## config.mk

```make
export PLATFORM = asap7
export DESIGN_NAME = spi_slave_if_flat
export DESIGN_NICKNAME = d
export VERILOG_FILES = /design/src/rtl/spi_slave_if_if.sv /design/src/rtl/spi_slave_if.sv /design/src/flat_wrapper.sv
export SDC_FILE = /design/constraint.sdc
export NUM_CORES = 1
export LEC_CHECK = 0
export ABC_CLOCK_PERIOD_IN_PS = 450
export BUFFER_PORTS_ARGS = -buffer_cell BUFx3_ASAP7_75t_R
export CAP_MARGIN = 10
export CORE_ASPECT_RATIO = 1.25
export CORE_UTILIZATION = 62
export CORNER = BC
export DETAILED_ROUTE_END_ITERATION = 7
export HOLD_SLACK_MARGIN = 10.0
export PLACE_DENSITY = 0.85
export SYNTH_ARGS = -nofsm -noshare
export SYNTH_HDL_FRONTEND = slang
export SYNTH_SLANG_ARGS = --single-unit
```

## constraint.sdc

```tcl
# times in ps, capacitances in fF
create_clock -name sys_clk -period 450 [get_ports sys_clk]
set_clock_uncertainty 20 [all_clocks]
set_input_delay 22.5 -clock sys_clk [delete_from_list [all_inputs] [get_ports sys_clk]]
set_output_delay 22.5 -clock sys_clk [all_outputs]
set_load 1 [all_outputs]
```

## src/rtl/spi_slave_if_if.sv

```systemverilog
// Bundle of the SPI pin signals and the core-side byte handshake of spi_slave_if.
// The slave modport is the front end's view; the master modport is the view of
// whatever drives the pins and plays the core.
interface spi_slave_if_if;
  logic       sclk;
  logic       mosi;
  logic       cs_n;
  logic       miso;
  logic       miso_oe;
  logic [7:0] rx_data;
  logic       data_rdy;
  logic [7:0] tx_data;
  logic       data_latch;
  logic       busy;

  modport slave (
    input  sclk, mosi, cs_n, tx_data, data_latch,
    output miso, miso_oe, rx_data, data_rdy, busy
  );

  modport master (
    output sclk, mosi, cs_n, tx_data, data_latch,
    input  miso, miso_oe, rx_data, data_rdy, busy
  );
endinterface

```

## src/rtl/spi_slave_if.sv

```systemverilog
// SPI mode-0 slave front end. Oversamples SCLK/MOSI/CS_N in the sys_clk domain,
// deserialises MSB-first bytes to the core and serialises the byte the core hands
// over onto MISO.
// Optional feature: define SPI_LOOPBACK_EN to echo the last received byte whenever
// no transmit byte is pending (board bring-up aid); otherwise IDLE_BYTE is sent.
module spi_slave_if #(
  parameter int         SYNC_STAGES = 2,
  parameter logic [7:0] IDLE_BYTE   = 8'h00
) (
  input logic          sys_clk,
  input logic          rst,
  spi_slave_if_if.slave bus
);

  typedef enum logic {IDLE, ACTIVE} state_e;

  state_e                 state_q, state_d;
  logic [SYNC_STAGES-1:0] sclkSync_q, mosiSync_q, csnSync_q;
  logic                   sclkPrev_q, csnPrev_q;
  logic                   sclkS, mosiS, csnS;
  logic                   sclkRise, sclkFall, csFall, csRise;
  logic [7:0]             rxShift_q, rxData_q, txShift_q, txBuf_q;
  logic                   txValid_q, dataRdy_q, miso_q;
  logic [2:0]             bitCnt_q;
  logic [7:0]             rxComplete, fallbackByte, loadByte;
  logic                   byteDone, loadTx;

  assign sclkS = sclkSync_q[SYNC_STAGES-1];
  assign mosiS = mosiSync_q[SYNC_STAGES-1];
  assign csnS  = csnSync_q[SYNC_STAGES-1];

  assign sclkRise = sclkS & ~sclkPrev_q;
  assign sclkFall = ~sclkS & sclkPrev_q;
  assign csFall   = ~csnS & csnPrev_q;
  assign csRise   = csnS & ~csnPrev_q;

  // The byte being completed on this rise, including the freshly sampled MOSI bit
  assign rxComplete = {rxShift_q[6:0], mosiS};

  // cs_rise takes priority, so a coincident 8th rise does not complete the byte
  assign byteDone = (state_q == ACTIVE) && !csRise && sclkRise && (bitCnt_q == 3'd7);
  assign loadTx   = ((state_q == IDLE) && csFall) || byteDone;

`ifdef SPI_LOOPBACK_EN
  assign fallbackByte = byteDone ? rxComplete : rxData_q;
`else
  assign fallbackByte = IDLE_BYTE;
`endif

  // A latch in the same cycle as a load bypasses the buffer straight into the shifter
  assign loadByte = bus.data_latch ? bus.tx_data :
                    (txValid_q ? txBuf_q : fallbackByte);

  // Synchronise the asynchronous pins and keep one previous sample for edge detection
  always_ff @(posedge sys_clk) begin
    if (rst) begin
      sclkSync_q <= '0;
      mosiSync_q <= '0;
      csnSync_q  <= '1;
      sclkPrev_q <= 1'b0;
      csnPrev_q  <= 1'b1;
    end else begin
      sclkSync_q <= {sclkSync_q[SYNC_STAGES-2:0], bus.sclk};
      mosiSync_q <= {mosiSync_q[SYNC_STAGES-2:0], bus.mosi};
      csnSync_q  <= {csnSync_q[SYNC_STAGES-2:0], bus.cs_n};
      sclkPrev_q <= sclkS;
      csnPrev_q  <= csnS;
    end
  end

  // Frame state register
  always_ff @(posedge sys_clk) begin
    if (rst) state_q <= IDLE;
    else     state_q <= state_d;
  end

  // Frame tracking: chip select edges move between IDLE and ACTIVE
  always_comb begin
    state_d = state_q;
    case (state_q)
      IDLE:    if (csFall) state_d = ACTIVE;
      ACTIVE:  if (csRise) state_d = IDLE;
      default: state_d = IDLE;
    endcase
  end

  // Shift registers, bit counter and the transmit buffer handshake
  always_ff @(posedge sys_clk) begin
    if (rst) begin
      rxShift_q <= '0;
      rxData_q  <= '0;
      txShift_q <= '0;
      txBuf_q   <= '0;
      txValid_q <= 1'b0;
      dataRdy_q <= 1'b0;
      miso_q    <= 1'b0;
      bitCnt_q  <= '0;
    end else begin
      dataRdy_q <= 1'b0;
      miso_q    <= txShift_q[7];
      if (bus.data_latch) begin
        txBuf_q   <= bus.tx_data;
        txValid_q <= 1'b1;
      end
      if (loadTx) begin
        txShift_q <= loadByte;
        txValid_q <= 1'b0;
      end
      if (state_q == IDLE) begin
        if (csFall) bitCnt_q <= '0;
      end else if (csRise) begin
        bitCnt_q <= '0;
      end else if (sclkRise) begin
        rxShift_q <= rxComplete;
        bitCnt_q  <= bitCnt_q + 3'd1;
        if (bitCnt_q == 3'd7) begin
          rxData_q  <= rxComplete;
          dataRdy_q <= 1'b1;
        end
      end else if (sclkFall && (bitCnt_q != 3'd0)) begin
        txShift_q <= {txShift_q[6:0], 1'b0};
      end
    end
  end

  // Drive the outputs from registered state
  always_comb begin
    bus.busy     = (state_q == ACTIVE);
    bus.miso_oe  = (state_q == ACTIVE);
    bus.miso     = miso_q;
    bus.rx_data  = rxData_q;
    bus.data_rdy = dataRdy_q;
  end

endmodule
```

## src/flat_wrapper.sv

```systemverilog
// flat-port wrapper written by rule: the top's interface ports become plain ports
module spi_slave_if_flat 
#(
  parameter int         SYNC_STAGES = 2,
  parameter logic [7:0] IDLE_BYTE   = 8'h00
)
  (sys_clk, rst, bus_sclk, bus_mosi, bus_cs_n, bus_tx_data, bus_data_latch, bus_miso, bus_miso_oe, bus_rx_data, bus_data_rdy, bus_busy);
  spi_slave_if_if bus_i ();
  input logic sys_clk;
  input logic rst;
  input wire logic [$bits(bus_i.sclk)-1:0] bus_sclk;
  input wire logic [$bits(bus_i.mosi)-1:0] bus_mosi;
  input wire logic [$bits(bus_i.cs_n)-1:0] bus_cs_n;
  input wire logic [$bits(bus_i.tx_data)-1:0] bus_tx_data;
  input wire logic [$bits(bus_i.data_latch)-1:0] bus_data_latch;
  output wire logic [$bits(bus_i.miso)-1:0] bus_miso;
  output wire logic [$bits(bus_i.miso_oe)-1:0] bus_miso_oe;
  output wire logic [$bits(bus_i.rx_data)-1:0] bus_rx_data;
  output wire logic [$bits(bus_i.data_rdy)-1:0] bus_data_rdy;
  output wire logic [$bits(bus_i.busy)-1:0] bus_busy;
  assign bus_i.sclk = bus_sclk;
  assign bus_i.mosi = bus_mosi;
  assign bus_i.cs_n = bus_cs_n;
  assign bus_i.tx_data = bus_tx_data;
  assign bus_i.data_latch = bus_data_latch;
  assign bus_miso = bus_i.miso;
  assign bus_miso_oe = bus_i.miso_oe;
  assign bus_rx_data = bus_i.rx_data;
  assign bus_data_rdy = bus_i.data_rdy;
  assign bus_busy = bus_i.busy;
  spi_slave_if #(.SYNC_STAGES(SYNC_STAGES), .IDLE_BYTE(IDLE_BYTE)) u_core (.sys_clk(sys_clk), .rst(rst), .bus(bus_i));
endmodule
```

## asap7_excerpts/config.mk

```make
# Some lines of asap7/config.mk
# The design's config.mk overrides what is set with ?=.
export DONT_USE_CELLS          = *x1p*_ASAP7* *xp*_ASAP7*
export DONT_USE_CELLS          += SDF* ICG*
export PLACE_DENSITY ?= 0.60
export MIN_ROUTING_LAYER       ?= M2
export MIN_CLK_ROUTING_LAYER   ?= M4
export MAX_ROUTING_LAYER       ?= M7
```

## asap7_excerpts/tech.lef

```lef
# Some lines of asap7/lef/asap7_tech_1x_201209.lef
LAYER M1
  TYPE ROUTING ;
  DIRECTION VERTICAL ;
  PITCH 0.036 ;
  WIDTH 0.018 ;
END M1
LAYER M2
  TYPE ROUTING ;
  DIRECTION HORIZONTAL ;
  WIDTH 0.018 ;
  PITCH 0.045 0.036 ;
END M2
LAYER M3
  TYPE ROUTING ;
  DIRECTION VERTICAL ;
  PITCH 0.036 ;
  WIDTH 0.018 ;
END M3
LAYER M4
  TYPE ROUTING ;
  DIRECTION HORIZONTAL ;
  PITCH 0.048 ;
  WIDTH 0.024 ;
END M4
LAYER M5
  TYPE ROUTING ;
  DIRECTION VERTICAL ;
  PITCH 0.048 ;
  WIDTH 0.024 ;
END M5
LAYER M6
  TYPE ROUTING ;
  DIRECTION HORIZONTAL ;
  PITCH 0.064 ;
  WIDTH 0.032 ;
END M6
LAYER M7
  TYPE ROUTING ;
  DIRECTION VERTICAL ;
  PITCH 0.064 ;
  WIDTH 0.032 ;
  TYPE ROUTING ;
  DIRECTION VERTICAL ;
END M7
# Some lines of asap7/lef/asap7sc7p5t_28_R_1x_220121a.lef
SITE asap7sc7p5t
  CLASS CORE ;
  SIZE 0.054 BY 0.270 ;
END asap7sc7p5t
```

## asap7_excerpts/setRC.tcl

```tcl
# Some lines of asap7/setRC.tcl
# Resistance in kohm and capacitance in fF, per um of wire. Final timing uses extracted values instead.
set_layer_rc -layer M2 -resistance 4.62311E-02 -capacitance 1.84542E-01
set_layer_rc -layer M3 -resistance 3.63251E-02 -capacitance 1.53955E-01
set_layer_rc -layer M4 -resistance 2.03083E-02 -capacitance 1.89434E-01
set_layer_rc -layer M5 -resistance 1.93005E-02 -capacitance 1.71593E-01
set_layer_rc -layer M6 -resistance 1.18619E-02 -capacitance 1.76146E-01
set_layer_rc -layer M7 -resistance 1.25311E-02 -capacitance 1.47030E-01
set_wire_rc -signal -resistance 3.23151E-02 -capacitance 1.73323E-01
set_wire_rc -clock -resistance 5.13971E-02 -capacitance 1.44549E-01
```

## asap7_excerpts/cells.lib

```liberty
/* Parts of the Liberty data used for synthesis and timing (excerpt, values as in the source).
   Cells: for some kinds of gate, the type with the most instances after synthesis of run 1. It also
   covers part of the worst setup path after layout of run 1. Some of that path's arcs have their
   delay table, with only the index points near the path's slews and loads. The other tables are
   samples, cut to their first index points. All files have the units and conditions of the first.
   Other cells, attributes and tables are omitted. */
/* asap7/lib/NLDM/asap7sc7p5t_AO_RVT_FF_nldm_211120.lib.gz */
library (asap7sc7p5t_AO_RVT_FF_nldm_211120) {
  delay_model : table_lookup;
  capacitive_load_unit (1,ff);
  leakage_power_unit : "1pW";
  time_unit : "1ps";
  voltage_unit : "1V";
  nom_temperature : 0;
  nom_voltage : 0.77;
  operating_conditions (PVT_0P77V_0C) {
    process : 1;
    temperature : 0;
    voltage : 0.77;
  }
  lu_table_template (delay_template_7x7_x1) {
    variable_1 : input_net_transition;
    variable_2 : total_output_net_capacitance;
  }
  cell (AO21x1_ASAP7_75t_R) {
    area : 0.08748;
    pin (Y) {
      direction : output;
      function : "(A1 * A2) + (B)";
      timing () {
        related_pin : "A1";
        timing_sense : positive_unate;
        timing_type : combinational;
        cell_rise (delay_template_7x7_x1) {
          index_1 ("40, 80");
          index_2 ("11.52, 23.04");
          values ( \
            "46.1613, 76.3499", \
            "49.1102, 79.3977" \
          );
        }
      }
    }
    pin (A1) {
      direction : input;
      capacitance : 0.620008;
      rise_capacitance : 0.620008;
      fall_capacitance : 0.611597;
    }
    pin (A2) {
      direction : input;
      capacitance : 0.634173;
      rise_capacitance : 0.634173;
      fall_capacitance : 0.634001;
    }
    pin (B) {
      direction : input;
      capacitance : 0.634463;
      rise_capacitance : 0.626818;
      fall_capacitance : 0.634463;
    }
  }
}
/* asap7/lib/NLDM/asap7sc7p5t_INVBUF_RVT_FF_nldm_220122.lib.gz */
library (asap7sc7p5t_INVBUF_RVT_FF_nldm_211120) {
  lu_table_template (delay_template_7x7_x1) {
    variable_1 : input_net_transition;
    variable_2 : total_output_net_capacitance;
  }
  cell (BUFx2_ASAP7_75t_R) {
    area : 0.0729;
    pin (Y) {
      direction : output;
      function : "A";
      timing () {
        related_pin : "A";
        timing_sense : positive_unate;
        timing_type : combinational;
        cell_fall (delay_template_7x7_x1) {
          index_1 ("10, 20");
          index_2 ("1.44, 2.88");
          values ( \
            "15.033, 17.2451", \
            "18.1586, 20.3794" \
          );
        }
      }
    }
    pin (A) {
      direction : input;
      capacitance : 0.577042;
      rise_capacitance : 0.577042;
      fall_capacitance : 0.576706;
    }
  }
  cell (INVx1_ASAP7_75t_R) {
    area : 0.04374;
    leakage_power () {
      value : 32.6162;
    }
    pin (Y) {
      direction : output;
      function : "!A";
    }
    pin (A) {
      direction : input;
      capacitance : 0.683716;
      rise_capacitance : 0.683678;
      fall_capacitance : 0.683716;
    }
  }
}
/* asap7/lib/NLDM/asap7sc7p5t_OA_RVT_FF_nldm_211120.lib.gz */
library (asap7sc7p5t_OA_RVT_FF_nldm_211120) {
  cell (OA211x2_ASAP7_75t_R) {
    area : 0.11664;
    leakage_power () {
      value : 109.87;
    }
    pin (Y) {
      direction : output;
      function : "(A1 * B * C) + (A2 * B * C)";
    }
    pin (A1) {
      direction : input;
      capacitance : 0.541166;
      rise_capacitance : 0.536639;
      fall_capacitance : 0.541166;
    }
    pin (A2) {
      direction : input;
      capacitance : 0.570419;
      rise_capacitance : 0.570067;
      fall_capacitance : 0.570419;
    }
    pin (B) {
      direction : input;
      capacitance : 0.437017;
      rise_capacitance : 0.437017;
      fall_capacitance : 0.430291;
    }
    pin (C) {
      direction : input;
      capacitance : 0.447261;
      rise_capacitance : 0.447261;
      fall_capacitance : 0.439142;
    }
  }
}
/* asap7/lib/NLDM/asap7sc7p5t_SIMPLE_RVT_FF_nldm_211120.lib.gz */
library (asap7sc7p5t_SIMPLE_RVT_FF_nldm_250407) {
  lu_table_template (delay_template_7x7) {
    variable_1 : input_net_transition;
    variable_2 : total_output_net_capacitance;
  }
  cell (AND3x1_ASAP7_75t_R) {
    area : 0.08748;
    pin (Y) {
      direction : output;
      function : "(A * B * C)";
      timing () {
        related_pin : "B";
        timing_sense : positive_unate;
        timing_type : combinational;
        cell_rise (delay_template_7x7) {
          index_1 ("10, 20, 40, 80");
          index_2 ("2.88, 5.76, 11.52, 23.04");
          values ( \
            "24.7689, 32.771, 48.0234, 78.2219", \
            "26.653, 34.652, 49.9277, 80.1295", \
            "29.5257, 37.6974, 53.023, 83.2383", \
            "33.5729, 41.7565, 57.2065, 87.5833" \
          );
        }
      }
    }
    pin (A) {
      direction : input;
      capacitance : 0.653322;
      rise_capacitance : 0.652422;
      fall_capacitance : 0.653322;
    }
    pin (B) {
      direction : input;
      capacitance : 0.612447;
      rise_capacitance : 0.612447;
      fall_capacitance : 0.601276;
    }
    pin (C) {
      direction : input;
      capacitance : 0.645417;
      rise_capacitance : 0.645417;
      fall_capacitance : 0.633478;
    }
  }
  cell (NAND2x1_ASAP7_75t_R) {
    area : 0.08748;
    cell_leakage_power : 73.0228;
    leakage_power () {
      value : 73.0228;
    }
    pin (Y) {
      direction : output;
      function : "(!A) + (!B)";
    }
    pin (A) {
      direction : input;
      capacitance : 1.07898;
      rise_capacitance : 1.07898;
      fall_capacitance : 1.04531;
    }
    pin (B) {
      direction : input;
      capacitance : 1.08055;
      rise_capacitance : 1.07894;
      fall_capacitance : 1.08055;
    }
  }
  cell (OR3x1_ASAP7_75t_R) {
    area : 0.08748;
    cell_leakage_power : 72.8067;
    leakage_power () {
      value : 72.8067;
    }
    pin (Y) {
      direction : output;
      function : "(A) + (B) + (C)";
    }
    pin (A) {
      direction : input;
      capacitance : 0.653695;
      rise_capacitance : 0.653695;
      fall_capacitance : 0.652467;
    }
    pin (B) {
      direction : input;
      capacitance : 0.613187;
      rise_capacitance : 0.60146;
      fall_capacitance : 0.613187;
    }
    pin (C) {
      direction : input;
      capacitance : 0.646268;
      rise_capacitance : 0.633163;
      fall_capacitance : 0.646268;
    }
  }
}
/* asap7/lib/NLDM/asap7sc7p5t_SEQ_RVT_FF_nldm_220123.lib */
library (asap7sc7p5t_SEQ_RVT_FF_nldm_220123) {
  lu_table_template (delay_template_7x7) {
    variable_1 : input_net_transition;
    variable_2 : total_output_net_capacitance;
  }
  power_lut_template (passive_power_template_7x1) {
    variable_1 : input_transition_time;
  }
  cell (DFFHQNx1_ASAP7_75t_R) {
    area : 0.2916;
    leakage_power () {
      value : 150.698;
    }
    pin (QN) {
      direction : output;
      function : "IQN";
      timing () {
        related_pin : "CLK";
        timing_sense : non_unate;
        timing_type : rising_edge;
        cell_fall (delay_template_7x7) {
          index_1 ("20, 40, 80");
          index_2 ("2.88, 5.76");
          values ( \
            "45.8049, 54.6668", \
            "49.7248, 58.5865", \
            "54.8955, 63.7651" \
          );
        }
      }
    }
    pin (CLK) {
      direction : input;
      capacitance : 0.52201;
      rise_capacitance : 0.517449;
      fall_capacitance : 0.52201;
      internal_power () {
        when : "(!D * !QN)";
        fall_power (passive_power_template_7x1) {
          index_1 ("5, 10");
          values ( \
            "0.729938, 0.724046" \
          );
        }
      }
    }
    pin (D) {
      direction : input;
      capacitance : 0.62135;
      rise_capacitance : 0.62135;
      fall_capacitance : 0.619256;
    }
    ff (IQN,IQNN) {
      clocked_on : "CLK";
      next_state : "!D";
    }
  }
}
```

# Cells and area after synthesis of run 1, for the excerpt's cell types

Cells by type:

| cell type                     | count | area (sq um) |
|---|---|---|
| DFFHQNx1                      | 46    | 13.414 |
| OA211x2                       | 30    | 3.499 |
| INVx1                         | 28    | 1.225 |
| NAND2x1                       | 26    | 2.274 |
| OR3x1                         | 11    | 0.962 |
| AO21x1                        | 10    | 0.875 |
| BUFx2                         | 10    | 0.729 |
| AND3x1                        | 7     | 0.612 |
| types not in the excerpt (13) | 47    | 5.963 |
| all cells                     | 215   | 29.554 |

# Slew, load and delay along the final worst setup path of run 1

Loads are pin plus wire capacitance. Wire resistance can move a delay away from a plain table lookup.

Kind: reg2reg
Launch clock arrival: 40.3 ps

Arc by arc:

| cell type | arc     | edges      | wire delay to the input (ps) | input slew (ps) | output load (fF) | arc delay (ps) | output arrival (ps) |
|---|---|---|---|---|---|---|---|
| DFFHQNx1  | CLK->QN | rise->fall | 0.0                          | 29.8            | 3.96             | 50.9           | 91.3 |
| INVx1     | A->Y    | fall->rise | 0.2                          | 30.9            | 2.71             | 18.3           | 109.8 |
| AND3x1    | B->Y    | rise->rise | 0.1                          | 23.4            | 7.73             | 40.0           | 149.9 |
| AO21x1    | A1->Y   | rise->rise | 0.7                          | 51.6            | 16.83            | 60.0           | 210.5 |
| OA31x2    | A2->Y   | rise->rise | 2.2                          | 107.1           | 1.15             | 38.1           | 250.8 |
| AOI21x1   | A2->Y   | rise->fall | 0.1                          | 10.4            | 0.68             | 6.9            | 257.8 |
| BUFx2     | A->Y    | fall->fall | 0.1                          | 16.3            | 0.74             | 15.9           | 273.7 |

Arrival time: 273.8 ps
Required time: 473.6 ps
Setup slack: 199.8 ps

==> results_dict.tcl, run 1 <==
set metrics [dict create \
    status "finished clean" \
    leakage_nw 22.8 \
    finalSetupViolations 0 \
    rsz0062_at_grt "false" \
    cts_tree "done" \
    reg2reg_from "u_core.sclkSync_q[1]" \
    drive_gt1_share_pct 46.2 \
    p_seq_share_pct 54.3 \
    yosys-top-cells-area "DFFHQNx1, OA211x2, NAND2x1" \
    gr-usage-all-layers_pct 7.93 \
    clkSinkCount 46 \
    switching_power_mw 0.0707 \
    p_int_mw 0.226 \
    synth.distinct_cells 21 \
    fmax_ghz 4.00 \
    final_cells 333 \
    synthesis.area_um2 29.6 \
    viasPerCell 6.20 \
    die-area_um2 79.5 \
    initialDrtViolationCount 38 \
    cp.arrival_ps 274 \
    path_class "reg2reg" \
    synth_cells 215 \
    ff2ff_path_depth 6 \
    power_density_nw_per_um2 8240 \
    numCtsBuffers 5 \
    initial_core_util_pct 64.1 \
    root_buffer "BUFx2" \
    yosysSeqAreaShare_pct 45.4 \
    syn_nets 229 \
    cts_resized 0 \
    syn_to_final_growth_pct 21.9 \
    hold_path_class "reg2reg" \
    coreArea_um2 46.1 \
    sw_frac_of_total_pct 23.8 \
    drc 0 \
    yosysTopAreaCell "DFFHQNx1" \
    grt_max_degree 31 \
    path_max_fanout 15 \
    grt_pass1_vias 1982 \
    hold_start "u_core.csnSync_q[0]" \
    num_vias 2064 \
    pin_count 26 \
    postSynthAreaPerCell_um2 0.137 \
    first_pass_iters 3 \
    rows 28 \
    hold_viol_final 0 \
    finalCriticalPeriod_ps 250 \
    clkTransAtPathRegs_ps 31 \
    cts_buffer_depth 2 \
    finalSetupTns_ps 0 \
    end_kind "flop" \
    clkLatencyLatePin_ps 42 \
    p_comb_share_pct 11.7 \
    slew_headroom_pct 57.5 \
    place_inst 282 \
    diodes 0 \
    worst_pin_slew_ps 136 \
    start_kind "flop" \
    dp_hpwl_um 316 \
    maxSlewViolCount 0 \
    grt_remaining_overflow 0 \
    htreeDepth 2 \
    dieHeight_um 9.72 \
    synth_seq_cells 46 \
    startpoint "u_core.sclkSync_q[1]" \
    final_nets 290 \
    power_mw 0.297 \
    layout_setup_ws_ps 200 \
    cap_violations 0 \
    cp.required_ps 474 \
    p_clk_share_pct 34.0 \
    wl_per_cell_um 1.47 \
    synth_top_area_share_pct 45.4 \
    ys_warn_count 1 \
    grt_pass1_wl_um 824 \
    port_buffers 25 \
    die_w_um 8.18 \
    gp_congestion 0.489 \
    ir_drop_v 0.00298 \
    ant_nets 0 \
    fin_crit_sh_pct 55.6 \
    wl_um 490 \
    whs_path_depth 1 \
    place_ws_ps 208 \
]
[layout make-up]
| class | instances | area [µm²] |
|---|---|---|
| Clock inverter | 1 | 0.0729 |
| Clock buffer | 7 | 0.875 |
| Tap cell | 56 | 1.63 |
| Fill cell | 209 | 10.1 |
| Sequential cell | 46 | 13.4 |
| Multi-Input combinational cell | 126 | 13.4 |
| Timing Repair Buffer | 68 | 5.32 |
| Inverter | 29 | 1.31 |
[metal layers]
layer | wire (µm) | vias up | GRT usage [%]
M7 | 0 | - | 0
M6 | 0 | 0 | 0
M5 | 9 | 0 | 1.85
M4 | 42 | 14 | 3.44
M3 | 247 | 100 | 16.6
M2 | 190 | 1102 | 16.6
M1 | - | 848 | -
[metrics by stage]
step | util [%] | hold WS (ps) | area (µm²)
after floorplan | - | 4.65 | 29.6
after global placement | 69.2 | 10.9 | 31.9
after detailed placement | 69.2 | 11.3 | 31.9
after CTS | 78.1 | 10.2 | 36.0
after global routing | 78.1 | 10.1 | 36.0
final | 78.1 | 9.39 | 36.0
[power groups by stage]
stage / Sequential (mW) / Combinational, mW / Clock [mW]
2_1_floorplan: 0.167 / 0.0218 / 0
6_report: 0.161 / 0.0346 / 0.101
5_1_grt: 0.162 / 0.0361 / 0.105
4_1_cts: 0.161 / 0.0341 / 0.101
3_3_place_gp: 0.167 / 0.0254 / 0
3_5_place_dp: 0.167 / 0.0256 / 0
[path summary, 6_finish.rpt]
path	to	slack (ps)
max	u_core.txShift_q[4]	200
min	u_core.csnSync_q[1]	9
max reg2reg	u_core.txShift_q[4]	200
min reg2reg	u_core.csnSync_q[1]	9
[state kept, by name, indices dropped and copies added (netlist names)]
name / flops
u_core.bitCnt_q: 3
u_core.bus.busy: 1
u_core.bus.data_rdy: 1
u_core.bus.miso: 1
u_core.bus.rx_data: 8
u_core.csnPrev_q: 1
u_core.csnSync_q: 2
u_core.mosiSync_q: 2
u_core.rxShift_q: 7
u_core.sclkPrev_q: 1
u_core.sclkSync_q: 2
u_core.txBuf_q: 8
u_core.txShift_q: 8
u_core.txValid_q: 1
[critical path: stages (launching register included)]
cell and delay [ps]:
DFFHQNx1 51, INVx1 18, AND3x1 40, AO21x1 60, OA31x2 38, AOI21x1 7, BUFx2 16
[kinds of logic (layout without fill, tap and decap cells)]
family / after synthesis / after routing / share of synthesized area (%)
compound gates: 64 / 64 / 26.6
simple gates: 62 / 62 / 18.7
buf+inv: 43 / 105 / 9.27
flops: 46 / 46 / 45.4
[repair_timing]
action / CTS / global route
setup buffers: 0 / 0
endpoints found under the hold margin: 25 / 0
hold buffers: 43 / 0
[cell usage after synthesis]
master / number
INVx1: 28
NAND2x1: 26
AOI21x1: 8
OA31x2: 7
AOI22x1: 1
OR5x1: 1
OR3x1: 11
AND3x1: 7
AO21x1: 10
OA211x2: 30
DFFHQNx1: 46
AOI211x1: 1
BUFx6f: 3
NOR3x1: 1
NOR2x1: 9
AND2x2: 5
BUFx2: 10
OR2x2: 2
OA21x2: 7
BUFx12f: 1
INVx4: 1
[cells in the final DEF (no fill, tap or decap)]
| cell | n |
|---|---|
| NAND2x1 | 26 |
| AOI211x1 | 1 |
| INVx4 | 1 |
| BUFx3 | 25 |
| OA211x2 | 30 |
| BUFx2 | 49 |
| OR3x1 | 11 |
| BUFx24 | 1 |
| INVx3 | 1 |
| AND2x2 | 5 |
| NOR3x1 | 1 |
| AND3x1 | 7 |
| AO21x1 | 10 |
| OR5x1 | 1 |
| OA21x2 | 7 |
| NOR2x1 | 9 |
| AOI21x1 | 8 |
| DFFHQNx1 | 46 |
| AOI22x1 | 1 |
| OR2x2 | 2 |
| INVx1 | 28 |
| OA31x2 | 7 |
Note: power is estimated with default switching activity, not from simulation.
==> run 2: changes to the inputs <==
--- a/config.mk
+++ b/config.mk
@@ -5,15 +5,15 @@
 export SDC_FILE = /design/constraint.sdc
 export NUM_CORES = 1
 export LEC_CHECK = 0
-export ABC_CLOCK_PERIOD_IN_PS = 450
+export ABC_CLOCK_PERIOD_IN_PS = 230
 export BUFFER_PORTS_ARGS = -buffer_cell BUFx3_ASAP7_75t_R
 export CAP_MARGIN = 10
 export CORE_ASPECT_RATIO = 1.25
-export CORE_UTILIZATION = 62
+export CORE_UTILIZATION = 52
 export CORNER = BC
 export DETAILED_ROUTE_END_ITERATION = 7
 export HOLD_SLACK_MARGIN = 10.0
-export PLACE_DENSITY = 0.85
+export PLACE_DENSITY = 0.77
 export SYNTH_ARGS = -nofsm -noshare
 export SYNTH_HDL_FRONTEND = slang
 export SYNTH_SLANG_ARGS = --single-unit
==> constraint.sdc (replaced) <==
# times in ps, capacitances in fF
create_clock -name sys_clk -period 230 [get_ports sys_clk]
set_clock_uncertainty 20 [all_clocks]
set_input_delay 11.5 -clock sys_clk [delete_from_list [all_inputs] [get_ports sys_clk]]
set_output_delay 11.5 -clock sys_clk [all_outputs]
set_load 1 [all_outputs]
==> results_dict.tcl, run 2 (same netlist as run 1, synthesis figures left out) <==
set metrics [dict create \
    status "finished clean" \
    gp_congestion 0.517 \
    drc 0 \
    numCtsBuffers 5 \
    cp.arrival_ps 236 \
    finalCriticalPeriod_ps 222 \
    path_max_fanout 8 \
    clkTransAtPathRegs_ps 28 \
    grt_pass1_vias 2110 \
    layout_common_cells "BUFx2, DFFHQNx1, BUFx3" \
    grt_max_degree 25 \
    worst_pin_slew_ps 101 \
    ant_nets 0 \
    dp_hpwl_um 318 \
    finalSetupTns_ps 0 \
    final_nets 309 \
    path_class "reg2reg" \
    diodes 0 \
    wl_um 502 \
    hold_path_class "in2reg" \
    num_vias 2084 \
    power_density_nw_per_um2 15300 \
    grt_remaining_overflow 0 \
    cts_buffer_depth 2 \
    start_kind "flop" \
    port_buffers 25 \
    clkLatencyLatePin_ps 41 \
    drive_gt1_share_pct 49.5 \
    die_w_um 8.74 \
    finalSetupViolations 0 \
    dieHeight_um 10.4 \
    htreeDepth 2 \
    leakage_nw 23.8 \
    cp.required_ps 244 \
    slew_headroom_pct 68.3 \
    power_mw 0.574 \
    end_kind "flop" \
    ir_drop_v 0.00283 \
    syn_to_final_growth_pct 26.9 \
    final_common_cell "BUFx2" \
    hold_viol_final 0 \
    maxSlewViolCount 0 \
    root_buffer "BUFx2" \
    cts_resized 0 \
    first_pass_iters 3 \
    cap_violations 0 \
    rsz0062_at_grt "false" \
    initialDrtViolationCount 69 \
    rows 30 \
    die-area_um2 91.2 \
    viasPerCell 5.87 \
    grt_pass1_wl_um 849 \
    gr-usage-all-layers_pct 7.19 \
    coreArea_um2 54.2 \
    fin_crit_sh_pct 96.5 \
    fmax_ghz 4.51 \
    cts_tree "done" \
    postCtsSetupRepairBufs 0 \
    initial_core_util_pct 54.5 \
    wl_per_cell_um 1.41 \
    pin_count 26 \
    clkSinkCount 46 \
]
## run 2: metrics by stage
stage	cells	util [%]	setup slack, ps	hold WS [ps]	instance area [µm²]
6_report	355	69.2	8.07	10.5	37.5
5_1_grt	355	69.2	1.84	10.1	37.5
4_1_cts	355	69.2	8.06	10.4	37.5
3_5_place_dp	293	60.2	19.8	4.50	32.7
3_3_place_gp	293	60.2	24.1	4.40	32.7
2_1_floorplan	215	-	25.1	-6.35	29.6
## run 2: cell type report
type / instances / area, µm²
fill: 289 / 16.7
sequential: 46 / 13.4
multi-input combinational: 126 / 13.4
timing repair buffer: 87 / 6.81
tap: 60 / 1.75
inverter: 29 / 1.31
clock buffer: 7 / 0.831
## run 2: timing repair
item,CTS,global route
endpoints found under the hold margin,26,0
hold buffers,55,0
endpoints found under the setup margin,0,0
## run 2: routing by layer
layer | GRT usage [%] | share of wire (%) | wire length (µm) | vias up
M6 | 0 | 0 | 0 | 0
M4 | 2.61 | 7.0 | 35 | 21
M5 | 2.59 | 3.8 | 19 | 0
M7 | 0 | 0 | 0 | -
M3 | 15.8 | 52 | 263 | 67
M2 | 13.8 | 37 | 184 | 1111
M1 | - | - | - | 885
## run 2: final timing paths
path                                          start             endpoint  slack [ps]  cells after the start
worst min-delay path                 bus_data_latch  u_core.txShift_q[0]          11                      6
worst min register to register  u_core.csnSync_q[0]  u_core.csnSync_q[1]          12                      1
worst max-delay path            u_core.csnSync_q[1]  u_core.txShift_q[3]           8                      7
worst max register to register  u_core.csnSync_q[1]  u_core.txShift_q[3]           8                      7
## run 2: critical path, stage by stage (launching register included)
cell and delay (ps):
DFFHQNx1 42, INVx1 15, AO21x1 32, BUFx3 25, NOR2x1 30, OA31x2 26
AOI21x1 8, BUFx2 15
## run 2: where the power goes
group / total [mW] / internal (mW) / switching, mW / leakage [nW]
Sequential: 0.315 / 0.309 / 0.00578 / 7.43
Clock: 0.184 / 0.0885 / 0.0952 / 0.674
Combinational: 0.0747 / 0.0427 / 0.0320 / 15.7
Total: 0.574 / 0.441 / 0.133 / 23.8
==> run 3: changes to the inputs <==
--- a/config.mk
+++ b/config.mk
@@ -9,11 +9,13 @@
 export BUFFER_PORTS_ARGS = -buffer_cell BUFx3_ASAP7_75t_R
 export CAP_MARGIN = 10
 export CORE_ASPECT_RATIO = 1.25
-export CORE_UTILIZATION = 52
+export CORE_UTILIZATION = 54
 export CORNER = BC
+export CTS_BUF_LIST = BUFx2_ASAP7_75t_R BUFx4_ASAP7_75t_R BUFx8_ASAP7_75t_R
+export CTS_CLUSTER_DIAMETER = 8
 export DETAILED_ROUTE_END_ITERATION = 7
 export HOLD_SLACK_MARGIN = 10.0
-export PLACE_DENSITY = 0.77
+export PLACE_DENSITY = 0.79
 export SYNTH_ARGS = -nofsm -noshare
 export SYNTH_HDL_FRONTEND = slang
 export SYNTH_SLANG_ARGS = --single-unit
==> results_dict.tcl, run 3 (same netlist as run 1, synthesis figures left out) <==
set metrics [dict create \
    slew_headroom_pct 59.6 \
    rrSetupSlack_ps 6 \
    path_max_fanout 15 \
    port_buffers 25 \
    grt_pass1_wl_um 854 \
    diodes 0 \
    cp.required_ps 242 \
    syn_to_final_growth_pct 25.9 \
    reg2reg_from "u_core.bus.busy" \
    rr_endpoint "u_core.txShift_q[6]" \
    ir_drop_v 0.00377 \
    crit_chain "INVx4 -> OA211x2 -> AO21x1 -> BUFx3 -> OA31x2 -> AOI21x1 -> BUFx2" \
    p_comb_share_pct 14.0 \
    dp_hpwl_um 319 \
    first_pass_iters 4 \
    hold_viol_final 0 \
    path_delay_family "compound AO/OA/AOI/OAI gates" \
    final_nets 309 \
    numCtsBuffers 5 \
    initialDrtViolationCount 50 \
    start_kind "flop" \
    fin_crit_sh_pct 97.5 \
    dieHeight_um 10.3 \
    layout_common_cells "BUFx2, DFFHQNx1, BUFx3" \
    die_w_um 8.62 \
    cap_violations 0 \
    viasPerCell 5.83 \
    rows 30 \
    die-area_um2 88.5 \
    p_seq_share_pct 59.8 \
    initial_core_util_pct 55.4 \
    p_int_mw 0.400 \
    crit_buf_inv 3 \
    p_clk_share_pct 26.2 \
    ff2ff_path_depth 7 \
    end_kind "flop" \
    switching_power_mw 0.126 \
    htreeDepth 2 \
    ant_nets 0 \
    cp.arrival_ps 236 \
    wl_per_cell_um 1.39 \
    power_density_nw_per_um2 14100 \
    pin_count 26 \
    fill_cells 262 \
    clkSinkCount 46 \
    worst_pin_slew_ps 129 \
    grt_pass1_vias 2125 \
    gr-usage-all-layers_pct 7.24 \
    drive_gt1_share_pct 49.3 \
    finalSetupViolations 0 \
    clkTransAtPathRegs_ps 30 \
    cts_buffer_depth 2 \
    cp_slowest_stage_delay_ps 54 \
    root_buffer "BUFx2" \
    cts_tree "done" \
    drc 0 \
    rsz0062_at_grt "false" \
    endpoint "u_core.txShift_q[6]" \
    coreArea_um2 53.4 \
    sw_frac_of_total_pct 23.9 \
    hold_path_class "in2reg" \
    path_class "reg2reg" \
    final_common_cell "BUFx2" \
    fmax_ghz 4.46 \
    finalCriticalPeriod_ps 224 \
    critPathSlowestCell "DFFHQNx1" \
    status "finished clean" \
    clkLatencyLatePin_ps 40 \
    grt_max_degree 31 \
    maxSlewViolCount 0 \
    wl_um 491 \
    startpoint "u_core.bus.busy" \
    num_vias 2063 \
    crit_cells 7 \
    fin_util_pct 69.8 \
    leakage_nw 23.8 \
    finalSetupTns_ps 0 \
    grt_remaining_overflow 0 \
    gp_congestion 0.530 \
]
run 3: cell types whose count changed in the layout (fill, tap and decap cells not counted), sizes merged:
cell	delta
BUF	-1
run 3: layout make-up:
type	instances	area (µm²)	area share, %
Clock buffer	6	0.539	1.45
Timing Repair Buffer	87	6.81	18.3
Tap cell	60	1.75	4.70
Sequential cell	46	13.4	36.0
Multi-Input combinational cell	126	13.4	36.0
Inverter	29	1.31	3.53
run 3: through the flow:
stage	hold slack [ps]	power, mW	worst slack [ps]	instances	instance area (µm²)
after CTS	10.8	0.526	10.2	354	37.2
after detailed placement	4.55	0.379	19.3	293	32.7
after global routing	13.7	0.539	0.882	354	37.2
final	11.8	0.527	5.81	354	37.2
after floorplan	-6.35	0.369	25.1	215	29.6
after global placement	4.49	0.378	19.1	293	32.7
run 3: power by group through the flow:
stage / logic [mW] / registers [mW] / clock network [mW]
2_1_floorplan: 0.0427 / 0.326 / 0
3_3_place_gp: 0.0515 / 0.327 / 0
3_5_place_dp: 0.0519 / 0.327 / 0
4_1_cts: 0.0726 / 0.315 / 0.139
5_1_grt: 0.0769 / 0.316 / 0.146
6_report: 0.0735 / 0.315 / 0.138
run 3: worst reg2reg max path: stages (launching register included):
cell and delay [ps]:
DFFHQNx1 54, INVx4 9, OA211x2 39, AO21x1 20, BUFx3 24, OA31x2 26, AOI21x1 9, BUFx2 16
run 3: how the worst min path moves through the flow:
stage | from | endpoint | slack, ps | depth (start not counted)
after CTS | rst | u_core.txShift_q[5] | 11 | 5
after detailed placement | bus_sclk | u_core.sclkSync_q[0] | 5 | 2
after global routing | rst | u_core.txShift_q[4] | 14 | 5
final | rst | u_core.bus.miso | 12 | 5
after global placement | bus_mosi | u_core.mosiSync_q[0] | 4 | 2
after floorplan | bus_mosi | u_core.mosiSync_q[0] | -6 | 1
run 3: layer usage:
metal | wire length [µm] | global-route usage, % | share of wire (%) | vias to the layer above
M3 | 271 | 17.1 | 55 | 62
M7 | 0 | 0 | 0 | -
M4 | 26 | 2.42 | 5.3 | 16
M6 | 0 | 0 | 0 | 0
M5 | 15 | 2.26 | 3.1 | 0
M1 | - | - | - | 884
M2 | 177 | 13.0 | 36 | 1101
run 3: timing repair:
action | CTS | global route
gates resized for setup | 0 | 0
hold buffers | 55 | 0
endpoints found under the setup margin | 0 | 0
setup buffers | 0 | 0
endpoints found under the hold margin | 25 | 0
